## config.mk

```make
export PLATFORM = asap7
export DESIGN_NAME = exec_unit_pipe
export DESIGN_NICKNAME = d
export VERILOG_FILES = /design/src/rtl/exec_unit_pipe.sv
export SDC_FILE = /design/constraint.sdc
export NUM_CORES = 1
export LEC_CHECK = 0
export ABC_CLOCK_PERIOD_IN_PS = 670
export BUFFER_PORTS_ARGS = -buffer_cell BUFx2_ASAP7_75t_R
export CORE_MARGIN = 0.75
export CORE_UTILIZATION = 30
export CORNER = BC
export CTS_BUF_LIST = BUFx4_ASAP7_75t_R BUFx8_ASAP7_75t_R
export DETAILED_ROUTE_END_ITERATION = 12
export SLEW_MARGIN = 20
export SYNTH_ARGS = -nofsm -noshare
export SYNTH_HDL_FRONTEND = slang
export SYNTH_SLANG_ARGS = --single-unit
```

## constraint.sdc

```tcl
# times in ps, capacitances in fF
create_clock -name clk -period 670 [get_ports clk]
set_input_delay 0 -clock clk [delete_from_list [all_inputs] [get_ports clk]]
set_output_delay 0 -clock clk [all_outputs]
set_load 2 [all_outputs]
```

## src/rtl/exec_unit_pipe.sv

```systemverilog
// Handshaked execute stage: single-cycle ALU/address/compare/jump ops into a registered
// output slot, a multi-cycle MUL sequenced by a small FSM, squash via flush, sticky HALT.
module exec_unit_pipe #(
    parameter int unsigned DATA_W  = 8,
    parameter int unsigned TAG_W   = 3,
    parameter int unsigned IMM_W   = 2,
    parameter int unsigned PC_W    = 8,
    parameter int unsigned JADDR_W = 6,
    parameter int unsigned MUL_LAT = 3
) (
    input  logic               clk,
    input  logic               rst_n,
    input  logic               flush,
    input  logic               in_valid,
    output logic               in_ready,
    input  logic [3:0]         in_op,
    input  logic [TAG_W-1:0]   in_tag,
    input  logic [DATA_W-1:0]  in_a,
    input  logic [DATA_W-1:0]  in_b,
    input  logic [IMM_W-1:0]   in_imm,
    input  logic [JADDR_W-1:0] in_jaddr,
    output logic               out_valid,
    input  logic               out_ready,
    output logic [TAG_W-1:0]   out_tag,
    output logic [DATA_W-1:0]  out_result,
    output logic [DATA_W-1:0]  out_store_data,
    output logic [PC_W-1:0]    out_pc,
    output logic               out_is_jump,
    output logic               out_is_store,
    output logic               out_zero,
    output logic               out_carry,
    output logic               out_illegal,
    output logic               halted
);

    localparam int unsigned CNT_W = $clog2(MUL_LAT + 1);

    typedef enum logic [1:0] {
        ST_IDLE,
        ST_MUL_BUSY,
        ST_MUL_DONE
    } state_t;

    typedef enum logic [3:0] {
        OP_ADD  = 4'd0,
        OP_SUB  = 4'd1,
        OP_AND  = 4'd2,
        OP_OR   = 4'd3,
        OP_ADDI = 4'd4,
        OP_LD   = 4'd5,
        OP_ST   = 4'd6,
        OP_CMP  = 4'd7,
        OP_JMP  = 4'd8,
        OP_HALT = 4'd9,
        OP_MUL  = 4'd10
    } op_t;

    state_t             state_q, state_d;
    logic [CNT_W-1:0]   cnt_q, cnt_d;
    logic [DATA_W-1:0]  mul_a_q, mul_a_d;
    logic [DATA_W-1:0]  mul_b_q, mul_b_d;
    logic [TAG_W-1:0]   mul_tag_q, mul_tag_d;

    logic               out_valid_q, out_valid_d;
    logic [TAG_W-1:0]   out_tag_q, out_tag_d;
    logic [DATA_W-1:0]  out_result_q, out_result_d;
    logic [DATA_W-1:0]  out_sd_q, out_sd_d;
    logic [PC_W-1:0]    out_pc_q, out_pc_d;
    logic               out_jmp_q, out_jmp_d;
    logic               out_st_q, out_st_d;
    logic               out_zero_q, out_zero_d;
    logic               out_carry_q, out_carry_d;
    logic               out_ill_q, out_ill_d;
    logic               halted_q, halted_d;

    logic               slot_free;
    logic               accept;
    logic               is_mul;
    logic               mul_load;
    logic [DATA_W-1:0]  imm_ext;
    logic [DATA_W:0]    sum_ext;
    logic [DATA_W-1:0]  mul_res;

    logic [DATA_W-1:0]  alu_res;
    logic [DATA_W-1:0]  alu_sd;
    logic [PC_W-1:0]    alu_pc;
    logic               alu_jmp;
    logic               alu_st;
    logic               alu_carry;
    logic               alu_ill;

    assign slot_free = !out_valid_q || out_ready;
    assign in_ready  = rst_n && !halted_q && !flush && (state_q == ST_IDLE) && slot_free;
    assign accept    = in_valid && in_ready;
    assign is_mul    = (in_op == OP_MUL);
    assign mul_load  = (state_q == ST_MUL_DONE) && slot_free;
    assign imm_ext   = DATA_W'(in_imm);
    assign sum_ext   = {1'b0, in_a} + {1'b0, in_b};
    assign mul_res   = mul_a_q * mul_b_q;

    always_comb begin
        alu_res   = '0;
        alu_sd    = '0;
        alu_pc    = '0;
        alu_jmp   = 1'b0;
        alu_st    = 1'b0;
        alu_carry = 1'b0;
        alu_ill   = 1'b0;
        case (in_op)
            OP_ADD: begin
                alu_res   = sum_ext[DATA_W-1:0];
                alu_carry = sum_ext[DATA_W];
            end
            OP_SUB: begin
                alu_res   = in_a - in_b;
                alu_carry = (in_a < in_b);
            end
            OP_AND:  alu_res = in_a & in_b;
            OP_OR:   alu_res = in_a | in_b;
            OP_ADDI: alu_res = in_a + imm_ext;
            OP_LD:   alu_res = in_a + imm_ext;
            OP_ST: begin
                alu_res = in_a + imm_ext;
                alu_sd  = in_b;
                alu_st  = 1'b1;
            end
            OP_CMP:  alu_res = (in_a == in_b) ? '1 : '0;
            OP_JMP: begin
                alu_pc  = PC_W'(in_jaddr);
                alu_jmp = 1'b1;
            end
            OP_HALT: alu_res = '0;
            OP_MUL:  alu_res = '0;
            default: alu_ill = 1'b1;
        endcase
    end

    // MUL sequencing: operands are captured on accept so the input bus is free while busy
    always_comb begin
        state_d   = state_q;
        cnt_d     = cnt_q;
        mul_a_d   = mul_a_q;
        mul_b_d   = mul_b_q;
        mul_tag_d = mul_tag_q;
        if (flush) begin
            state_d = ST_IDLE;
            cnt_d   = '0;
        end else begin
            case (state_q)
                ST_IDLE: begin
                    if (accept && is_mul) begin
                        state_d   = ST_MUL_BUSY;
                        cnt_d     = CNT_W'(1);
                        mul_a_d   = in_a;
                        mul_b_d   = in_b;
                        mul_tag_d = in_tag;
                    end
                end
                ST_MUL_BUSY: begin
                    cnt_d = cnt_q + CNT_W'(1);
                    if (cnt_q == CNT_W'(MUL_LAT - 1)) begin
                        state_d = ST_MUL_DONE;
                    end
                end
                ST_MUL_DONE: begin
                    if (slot_free) begin
                        state_d = ST_IDLE;
                        cnt_d   = '0;
                    end
                end
                default: begin
                    state_d = ST_IDLE;
                    cnt_d   = '0;
                end
            endcase
        end
    end

    always_comb begin
        out_valid_d  = out_valid_q;
        out_tag_d    = out_tag_q;
        out_result_d = out_result_q;
        out_sd_d     = out_sd_q;
        out_pc_d     = out_pc_q;
        out_jmp_d    = out_jmp_q;
        out_st_d     = out_st_q;
        out_zero_d   = out_zero_q;
        out_carry_d  = out_carry_q;
        out_ill_d    = out_ill_q;
        halted_d     = halted_q || (accept && (in_op == OP_HALT));
        if (flush) begin
            out_valid_d  = 1'b0;
            out_tag_d    = '0;
            out_result_d = '0;
            out_sd_d     = '0;
            out_pc_d     = '0;
            out_jmp_d    = 1'b0;
            out_st_d     = 1'b0;
            out_zero_d   = 1'b0;
            out_carry_d  = 1'b0;
            out_ill_d    = 1'b0;
        end else if (mul_load) begin
            out_valid_d  = 1'b1;
            out_tag_d    = mul_tag_q;
            out_result_d = mul_res;
            out_sd_d     = '0;
            out_pc_d     = '0;
            out_jmp_d    = 1'b0;
            out_st_d     = 1'b0;
            out_zero_d   = (mul_res == '0);
            out_carry_d  = 1'b0;
            out_ill_d    = 1'b0;
        end else if (accept && !is_mul) begin
            out_valid_d  = 1'b1;
            out_tag_d    = in_tag;
            out_result_d = alu_res;
            out_sd_d     = alu_sd;
            out_pc_d     = alu_pc;
            out_jmp_d    = alu_jmp;
            out_st_d     = alu_st;
            out_zero_d   = (alu_res == '0);
            out_carry_d  = alu_carry;
            out_ill_d    = alu_ill;
        end else if (out_ready) begin
            out_valid_d = 1'b0;
        end
    end

    always_ff @(posedge clk) begin
        if (!rst_n) begin
            state_q      <= ST_IDLE;
            cnt_q        <= '0;
            mul_a_q      <= '0;
            mul_b_q      <= '0;
            mul_tag_q    <= '0;
            out_valid_q  <= 1'b0;
            out_tag_q    <= '0;
            out_result_q <= '0;
            out_sd_q     <= '0;
            out_pc_q     <= '0;
            out_jmp_q    <= 1'b0;
            out_st_q     <= 1'b0;
            out_zero_q   <= 1'b0;
            out_carry_q  <= 1'b0;
            out_ill_q    <= 1'b0;
            halted_q     <= 1'b0;
        end else begin
            state_q      <= state_d;
            cnt_q        <= cnt_d;
            mul_a_q      <= mul_a_d;
            mul_b_q      <= mul_b_d;
            mul_tag_q    <= mul_tag_d;
            out_valid_q  <= out_valid_d;
            out_tag_q    <= out_tag_d;
            out_result_q <= out_result_d;
            out_sd_q     <= out_sd_d;
            out_pc_q     <= out_pc_d;
            out_jmp_q    <= out_jmp_d;
            out_st_q     <= out_st_d;
            out_zero_q   <= out_zero_d;
            out_carry_q  <= out_carry_d;
            out_ill_q    <= out_ill_d;
            halted_q     <= halted_d;
        end
    end

    assign out_valid      = out_valid_q;
    assign out_tag        = out_tag_q;
    assign out_result     = out_result_q;
    assign out_store_data = out_sd_q;
    assign out_pc         = out_pc_q;
    assign out_is_jump    = out_jmp_q;
    assign out_is_store   = out_st_q;
    assign out_zero       = out_zero_q;
    assign out_carry      = out_carry_q;
    assign out_illegal    = out_ill_q;
    assign halted         = halted_q;

endmodule

```

# After elaboration in Yosys (flattened, before gate mapping)

Cells that the tools add are included.

Register bits: 57
Input bits: 36
Output and inout port bits: 35
Word-level logic and storage cells: 93

Add/subtract/negate cells: 4
$mul: 1
Magnitude comparators: 1
Eq/ne operators: 17
Multiplexer cells: 22
Bitwise gates (word level): 4
Reductions and logical operators: 28

Operators with widths:

| kind                                                                  | count |
|---|---|
| 8-bit case mux with 6 select lines                                    | 1 |
| 8-bit two-way mux                                                     | 4 |
| 4-bit by 3-bit equality test with 1-bit output, second input constant | 4 |
| 8-bit zero test                                                       | 2 |
| 4-bit equality test, second input constant                            | 3 |
| 2-bit case mux with 3 select lines                                    | 2 |
| 11-bit OR reduction                                                   | 1 |
| 8-bit by 8-bit adder with 9-bit output                                | 1 |
| 1-bit logical AND                                                     | 9 |
| 8-bit by 2-bit adder with 8-bit output                                | 1 |
| 8-bit bitwise AND                                                     | 1 |
| 4-bit by 2-bit equality test with 1-bit output, second input constant | 2 |
| 8-bit equality test                                                   | 1 |
| 8-bit < comparator                                                    | 1 |
| 8-bit by 8-bit multiplier with 8-bit output                           | 1 |
| 1-bit two-way mux                                                     | 8 |
| 8-bit bitwise OR                                                      | 1 |
| 8-bit subtractor                                                      | 1 |
| 2-bit two-way mux                                                     | 3 |
| 3-bit two-way mux                                                     | 2 |
| 6-bit two-way mux                                                     | 1 |
| 3-bit AND reduction                                                   | 2 |
| 3-bit OR reduction                                                    | 2 |
| 2-bit equality test, second input constant                            | 2 |
| other kinds (15)                                                      | 21 |

# Longest topological paths before layout

Gate-level depths: netlist of the first run.

Word-level depth: 9
Mapped depth: 15
Mapped depth without buffers: 14

# Worst setup path before layout of the first run

Ideal clock, no wire load.

Path kind: flip-flop to flip-flop
Start point: register mul_a_q[0]
End point: register out_zero_q, in the netlist out_zero
Library setup time: 15.0 ps
Arrival: 402.2 ps
Required time: 655.0 ps
Path slack: 252.8 ps
Cell stages (with the launch flop): 15
Buffers on the path: 1
Clock period less this slack: 417.2 ps
Cells stage by stage: DFFHQNx1 > BUFx2 > OR2x2 > OR3x1 > INVx1 > FAx1 > XOR2x2 > FAx1 > INVx1 > FAx1 > FAx1 > OR4x1 > OR4x1 > OAI21x1 > OA21x2

Longest elaborated chain between the ends: 3

Ends and longest elaborated chain:

| item                                        | RTL line | text |
|---|---|---|
| start: declaration                          | 60       | `logic [DATA_W-1:0] mul_a_q, mul_a_d;` |
| start signal: assignment                    | 250      | `mul_a_q <= mul_a_d;` |
| 8-bit by 8-bit multiplier with 8-bit output | 99       | `assign mul_res = mul_a_q * mul_b_q;` |
| 8-bit zero test                             | 210      | `out_zero_d = (mul_res == '0);` |
| 1-bit two-way mux                           | 202      | `end else if (mul_load) begin` |
| end signal: assignment                      | 260      | `out_zero_q <= out_zero_d;` |
| end: declaration                            | 71       | `logic out_zero_q, out_zero_d;` |

Every way passes these cells.
A chain may end at the register's enable or synchronous reset.

# Worst setup path in the final report of the first run

Ends and elaborated chain as after synthesis.

==> results of run 1 <==
-- final cells by class --
type / instances / share of cell area
inverter: 75 / 0.0433
timing repair buffer: 146 / 0.140
clock inverter: 3 / 0.00383
tap: 108 / 0.0414
tie: 2 / 0.00115
clock buffer: 5 / 0.00670
sequential: 55 / 0.211
multi-input combinational: 357 / 0.553
-- flip-flops by register name, summed over array words and instances (netlist names) --
signal          cells
out_store_data      8
out_zero            1
state_q             2
out_is_jump         1
out_result          8
out_tag             3
out_is_store        1
out_pc              6
out_valid           1
out_illegal         1
cnt_q               2
out_carry           1
mul_a_q             8
mul_b_q             8
halted              1
mul_tag_q           3
-- stage by stage --
stage	setup slack (ps)	total power [µW]	area [µm²]	util
global route	217	267	76.1	0.357
floorplan	253	179	64.4	-
CTS	231	260	76.0	0.356
finish	234	260	76.1	0.357
detailed placement	231	189	69.6	0.326
global placement	238	188	69.6	0.326
-- worst max-delay path: stages, from the launching register on --
cell and delay (ps):
DFFHQNx1_ASAP7_75t_R 70, OR2x2_ASAP7_75t_R 33, OR3x1_ASAP7_75t_R 21, INVx1_ASAP7_75t_R 11, FAx1_ASAP7_75t_R 48, XOR2x2_ASAP7_75t_R 33, FAx1_ASAP7_75t_R 41, INVx1_ASAP7_75t_R 14
FAx1_ASAP7_75t_R 29, FAx1_ASAP7_75t_R 43, OR4x1_ASAP7_75t_R 29, OR4x1_ASAP7_75t_R 28, OAI21x1_ASAP7_75t_R 9, OA21x2_ASAP7_75t_R 16
-- cells by family (layout without fill, tap and decap cells) --
logic type,count (synthesis),in the layout,synth area share
flip-flops,55,55,0.249
other,1,2,0.000680
buffers and inverters,108,229,0.0960
AO/OA/AOI/OAI,118,118,0.213
adder cells (fa/ha/maj),33,33,0.0899
XOR/XNOR,52,52,0.130
AND/OR/NAND/NOR,154,154,0.221
-- per-layer routing --
metal / global-route usage / vias to the layer above / part of all wire
M1: - / 1938 / -
M6: 0 / 0 / 0
M5: 0.0169 / 0 / 0.024
M4: 0.0179 / 44 / 0.085
M7: 0 / - / 0
M2: 0.159 / 2723 / 0.40
M3: 0.137 / 269 / 0.49
-- report_power, final --
part	internal, µW	switching [µW]	total [µW]
sequential	124	1.01	125
combinational	35.0	31.6	66.7
clock	21.7	46.0	67.7
-- path summary, 6_finish.rpt --
path / endpoint / cells after the start / slack [ps] / startpoint
hold reg to reg: out_tag[1]$_SDFFE_PP0P_ / 2 / 47 / out_tag[1]$_SDFFE_PP0P_
setup / recovery: out_zero$_SDFFE_PP0P_ / 13 / 234 / mul_a_q[0]$_SDFFE_PN0P_
setup reg to reg: out_zero$_SDFFE_PP0P_ / 13 / 234 / mul_a_q[0]$_SDFFE_PN0P_
hold / removal: out_store_data[4]$_SDFFE_PP0P_ / 4 / -0.1 / in_b[4]
-- cell usage in the layout, fill, tap and decap left out, types with 2 or more instances in the layout --
cell type               n
FAx1_ASAP7_75t_R       20
AND2x2_ASAP7_75t_R     37
TIELOx1_ASAP7_75t_R     2
AO21x1_ASAP7_75t_R     17
MAJx2_ASAP7_75t_R      13
XOR2x2_ASAP7_75t_R      8
XNOR2x1_ASAP7_75t_R     2
INVx5_ASAP7_75t_R       2
AND3x1_ASAP7_75t_R     12
AO221x1_ASAP7_75t_R     7
NOR2x1_ASAP7_75t_R     37
XNOR2x2_ASAP7_75t_R    41
NAND2x1_ASAP7_75t_R    29
OA21x2_ASAP7_75t_R     23
AND4x1_ASAP7_75t_R      5
OR3x1_ASAP7_75t_R      12
BUFx4_ASAP7_75t_R       5
OA211x2_ASAP7_75t_R    33
OR2x2_ASAP7_75t_R      11
AND5x2_ASAP7_75t_R      2
OR4x1_ASAP7_75t_R       6
AOI22x1_ASAP7_75t_R     2
OAI21x1_ASAP7_75t_R     3
BUFx2_ASAP7_75t_R     146
DFFHQNx1_ASAP7_75t_R   55
AO32x1_ASAP7_75t_R     11
AO222x2_ASAP7_75t_R     4
INVx1_ASAP7_75t_R      74
AO22x1_ASAP7_75t_R     17
-- repair_timing --
action                                 CTS  global route
hold buffers                            76             2
gates resized for setup                  0             0
endpoints found under the hold margin   47             2
==> qor.yml, run 1 <==
synth:
  post_synth_main_area_contributors: "DFFHQNx1_ASAP7_75t_R, XNOR2x2_ASAP7_75t_R, FAx1_ASAP7_75t_R"
  post_synth_instance_area_um2: 64.4
  yosys.cell_count.top_type: "INVx1_ASAP7_75t_R"
  synth_cells: 521
  post_synth_most_frequent_cells: "INVx1_ASAP7_75t_R, DFFHQNx1_ASAP7_75t_R, XNOR2x2_ASAP7_75t_R"
  synthesis.yosys.warnings: 1
  avgSynthCellArea_um2: 0.124
  most_frequently_used_flop_master_after_synthesis: "DFFHQNx1_ASAP7_75t_R"
  netlist.area_leader.share: 0.249
  synth_seq_cells: 55
  netlist.top_cell.by_area: "DFFHQNx1_ASAP7_75t_R"
  postSynth.asyncResetShare: 0
  seq_area_frac_synth: 0.249
  post_synth_num_cell_types: 36
power_and_ir_drop:
  leakage_uw: 0.0516
  ir_drop_mv: 1.15
  power_density_nw_per_um2: 3410
floorplan:
  num_io_pins: 71
  dieHeight_um: 16.1
  floorplan.core_area_um2: 213
  die-width_um: 16.1
  die_footprint_um2: 261
  std_cell_rows: 54
  effective_utilization_at_floorplan: 0.302
sta:
  setup_violations: 0
  finalClockSkew_ps: 5.23
  slew_headroom: 0.305
  achievable-frequency_mhz: 2290
  worst_slew_pin_slew_ps: 222
  whs_ps: -0.117
  final.min_clock_period_ps: 436
  timing.setup.tns_ps: 0
  rsz_0062_raised_after_global_routing: "false"
  endpoints_failing_hold: 2
  finalCritPeriodShare: 0.651
  final-max-slew-violation-count: 0
cells_and_area:
  multi_input_comb_area_um2: 42.1
  nets_finish: 698
  count_of_antenna_diodes_in_the_layout: 0
  stdcell_count: 751
  fillers: 1032
  area_growth_pct: 18.3
  drive_above_1_share: 0.510
  final-seq-area_um2: 16.0
detailed_routing:
  detailroute.wirelength.m3_um: 706
  first_pass_iters: 4
  detail_route.vias_per_cell: 6.62
  wirelength_m2_um: 587
  postRouteAntennaNets: 0
  drt-total-wl_um: 1450
  drt_drc_violations_left: 0
  wire_per_inst_um: 1.93
  dr_total_vias: 4974
  initialDrtViolationCount: 90
  wl_m4_um: 123
place:
  place.detailed.instances: 665
  gpl.final_weighted_congestion: 0.593
  post-dp-hpwl_um: 1110
  placement.io_buffers: 68
global_route:
  grt.overflow.total: 0
  vias_in_the_first_global_route: 4756
  grt_max_degree: 37
  first_pass_grt_wire_length_um: 2280
  groute.usage.overall: 0.0680
run_status:
  status: "finished with violations"
  violations: "negative hold slack"
cts:
  cts_setup_buffers: 0
  clk_path_buf_depth: 2
  clk-insertion-delay-late_ps: 49
  cts-root-buf: "BUFx4_ASAP7_75t_R"
  tritoncts.num_buffers: 5
  htree_num_levels: 2
  tritoncts: "done"
  clkTransAtPathRegs_ps: 29
  clkSinkCount: 55
job:
  drv_cap: 0
worst_setup_path:
  path_max_fanout: 13
  worstSetupStartpointType: "flop"
  critical_path_required_ps: 709
  timing.setup.critical_path_class: "reg -> reg"
  cp-end-kind: "flop"
  timing.critical_path.arrival_ps: 475
min_path:
  min_path_type: "in -> reg"
Power figures use the tool's default switching activity.
==> run 2, diff against run 1 <==
--- a/config.mk
+++ b/config.mk
@@ -5,7 +5,7 @@
 export SDC_FILE = /design/constraint.sdc
 export NUM_CORES = 1
 export LEC_CHECK = 0
-export ABC_CLOCK_PERIOD_IN_PS = 670
+export ABC_CLOCK_PERIOD_IN_PS = 440
 export BUFFER_PORTS_ARGS = -buffer_cell BUFx2_ASAP7_75t_R
 export CORE_MARGIN = 0.75
 export CORE_UTILIZATION = 30
==> constraint.sdc (replaced) <==
# times in ps, capacitances in fF
create_clock -name clk -period 440 [get_ports clk]
set_input_delay 0 -clock clk [delete_from_list [all_inputs] [get_ports clk]]
set_output_delay 0 -clock clk [all_outputs]
set_load 2 [all_outputs]
==> run 2 against run 1 <==
Net effect: the flow now finishes without violations; combinational power increased by 51%; sequential cell count unchanged; maximum frequency increased by 7.9%; core utilization decreased by 0.33 points; via count decreased by 1.1%; sequential power increased by 52%; final cell count decreased by 1.5%; total power increased by 51%; non-clock buffer count decreased by 10; routed wire length decreased by 1.9%; sequential share of layout area increased by 0.20 points; worst setup slack got worse by 200 ps; critical endpoint unchanged; largest cell class unchanged; highest routed layer unchanged.
==> qor.yml, run 2 (synthesis gave the netlist of run 1 again) <==
run_status:
  status: "finished clean"
floorplan:
  floorplan.core_area_um2: 213  # unchanged
  effective_utilization_at_floorplan: 0.302  # unchanged
  die_footprint_um2: 261  # unchanged
  num_io_pins: 71  # unchanged
  die-width_um: 16.1  # unchanged
  std_cell_rows: 54  # unchanged
  dieHeight_um: 16.1  # unchanged
cells_and_area:
  fillers: 1014  # -1.7%
  final_core_util: 0.353  # -0.00328
  count_of_antenna_diodes_in_the_layout: 0  # unchanged
  area_growth_pct: 17.2
  nets_finish: 688  # -1.4%
  layout.cells.most_common: "BUFx2_ASAP7_75t_R"
  most-common-layout-cells: "BUFx2_ASAP7_75t_R, INVx1_ASAP7_75t_R, DFFHQNx1_ASAP7_75t_R, XNOR2x2_ASAP7_75t_R"
  drive_above_1_share: 0.502  # -0.00853
sta:
  finalClockSkew_ps: 2.25  # -2.98 ps
  final.min_clock_period_ps: 404  # -31.8 ps
  postLayoutSetupSlackWorst_ps: 35.5  # -198 ps
  endpoints_failing_hold: 0  # -2
  whs_ps: 1.80  # +1.92 ps
  achievable-frequency_mhz: 2470  # +7.9%
  final-max-slew-violation-count: 0  # unchanged
  slew_headroom: 0.280  # -0.0252
  worst_slew_pin_slew_ps: 230  # +8.07 ps
  finalCritPeriodShare: 0.919  # +0.268
  setup_violations: 0  # unchanged
  rsz_0062_raised_after_global_routing: "false"
  timing.setup.tns_ps: 0  # unchanged
worst_setup_path:
  timing.critical_path.arrival_ps: 445  # -30 ps
  timing.setup.critical_path_class: "reg -> reg"
  reg2reg_setup_slack_ps: 36  # -198 ps
  register_to_register_path_depth: 12  # -1
  critical_path_required_ps: 480  # -229 ps
  path_max_fanout: 7  # -6
  worstReg2RegStart: "mul_a_q[1]$_SDFFE_PN0P_"
  worstSetupStartpointType: "flop"
  worstReg2RegEnd: "out_zero$_SDFFE_PP0P_"
  cp-end-kind: "flop"
cts:
  tritoncts.num_buffers: 5  # unchanged
  cts_resized: 0  # unchanged
  htree_num_levels: 2  # unchanged
  clkTransAtPathRegs_ps: 23  # -6 ps
  tritoncts: "done"
  cts-root-buf: "BUFx4_ASAP7_75t_R"
  clkSinkCount: 55  # unchanged
  clk_path_buf_depth: 2  # unchanged
  clk-insertion-delay-late_ps: 45  # -4 ps
min_path:
  hold-path-endpoint: "out_store_data[7]$_SDFFE_PP0P_"
  hold_start: "in_b[7]"
  worst_hold_path.num_cells: 4  # unchanged
  min_path_type: "in -> reg"
detailed_routing:
  wire_per_inst_um: 1.93  # -0.40%
  dr_total_vias: 4917  # -1.1%
  detail_route.vias_per_cell: 6.64  # +0.32%
  drt-total-wl_um: 1430  # -1.9%
  first_pass_iters: 3  # -1
  postRouteAntennaNets: 0  # unchanged
  initialDrtViolationCount: 106  # +18%
  drt_drc_violations_left: 0  # unchanged
power_and_ir_drop:
  power_report.internal_total_uw: 280  # +55%
  power.switching_uw: 111  # +41%
  power.sequential.fraction: 0.486  # +0.004
  power_density_nw_per_um2: 5190  # +52%
  leakage_uw: 0.0515  # -0.26%
  sw_frac_of_total: 0.283  # -0.0197
  power.clock.fraction: 0.255  # -0.006
  power_frac_comb: 0.259  # +0.002
  ir_drop_mv: 1.49  # +29%
global_route:
  groute.usage.overall: 0.0674  # -0.000611
  grt.overflow.total: 0  # unchanged
  grt_max_degree: 37  # unchanged
  vias_in_the_first_global_route: 4688  # -1.4%
  first_pass_grt_wire_length_um: 2260  # -0.79%
job:
  drv_cap: 0  # unchanged
place:
  dp_slack_ps: 30.3  # -200 ps
  post-dp-hpwl_um: 1120  # +1.6%
  gpl.final_weighted_congestion: 0.618  # +4.2%
  placement.io_buffers: 68  # unchanged
run 2: cell count changes in the layout (fill, tap and decap cells not counted):
cell               change
BUFx2_ASAP7_75t_R     -16
INVx2_ASAP7_75t_R      +1
BUFx3_ASAP7_75t_R      +6
BUFx8_ASAP7_75t_R      +1
INVx5_ASAP7_75t_R      -2
INVx4_ASAP7_75t_R      -1
run 2: worst max-delay path by stage:
| stage | slack, ps | from | end | cells past startpoint |
|---|---|---|---|---|
| after floorplan | 23 | mul_a_q[0]$_SDFFE_PN0P_ | out_zero$_SDFFE_PP0P_ | 14 |
| after global placement | 34 | mul_a_q[1]$_SDFFE_PN0P_ | out_zero$_SDFFE_PP0P_ | 12 |
| after detailed placement | 30 | mul_a_q[1]$_SDFFE_PN0P_ | out_zero$_SDFFE_PP0P_ | 12 |
| after CTS | 34 | mul_a_q[1]$_SDFFE_PN0P_ | out_zero$_SDFFE_PP0P_ | 12 |
| after global routing | 22 | mul_a_q[1]$_SDFFE_PN0P_ | out_zero$_SDFFE_PP0P_ | 12 |
| final | 36 | mul_a_q[1]$_SDFFE_PN0P_ | out_zero$_SDFFE_PP0P_ | 12 |
run 2: power by group through the flow:
stage	Combinational [µW]	Clock (µW)	Sequential, µW
floorplan	74.2	0	198
global placement	89.2	0	198
detailed placement	89.9	0	198
CTS	101	101	190
global route	106	107	190
finish	101	99.7	190
run 2: critical path, stage by stage (launching register included):
cell	delay (ps)
DFFHQNx1_ASAP7_75t_R	60
BUFx3_ASAP7_75t_R	26
NOR2x1_ASAP7_75t_R	13
XOR2x2_ASAP7_75t_R	28
XNOR2x2_ASAP7_75t_R	26
XNOR2x2_ASAP7_75t_R	23
XNOR2x2_ASAP7_75t_R	27
FAx1_ASAP7_75t_R	63
FAx1_ASAP7_75t_R	51
OR4x1_ASAP7_75t_R	29
OR4x1_ASAP7_75t_R	28
OAI21x1_ASAP7_75t_R	9
OA21x2_ASAP7_75t_R	16
run 2: cell type report:
type                            count  area, µm²  area share
Multi-Input combinational cell    357       42.1       0.558
Sequential cell                    55       16.0       0.213
Timing Repair Buffer              136       10.0       0.133
Inverter                           75       3.30      0.0437
Tap cell                          108       3.15      0.0418
Clock buffer                        6      0.685     0.00909
Tie cell                            2     0.0875     0.00116
Clock inverter                      1     0.0583    0.000773
run 2: stage by stage:
step                      area, µm²  power [µW]  instances
after CTS                      75.4         393        740
after global placement         70.2         287        671
after floorplan                64.4         272        522
after detailed placement       70.2         288        671
after global routing           75.4         403        740
final                          75.4         391        740
run 2: repair_timing:
item / 4_1_cts / 5_1_grt
setup buffers: 0 / 0
hold endpoints to repair: 41 / 0
endpoints found under the setup margin: 0 / 0
hold buffers: 62 / 0
run 2: per-layer routing:
layer	GRT usage	vias up	wire, µm
M1	-	1916	-
M2	0.159	2697	589
M3	0.129	261	679
M4	0.0212	43	116
M5	0.0194	0	41
M6	0	0	0
M7	0	-	0
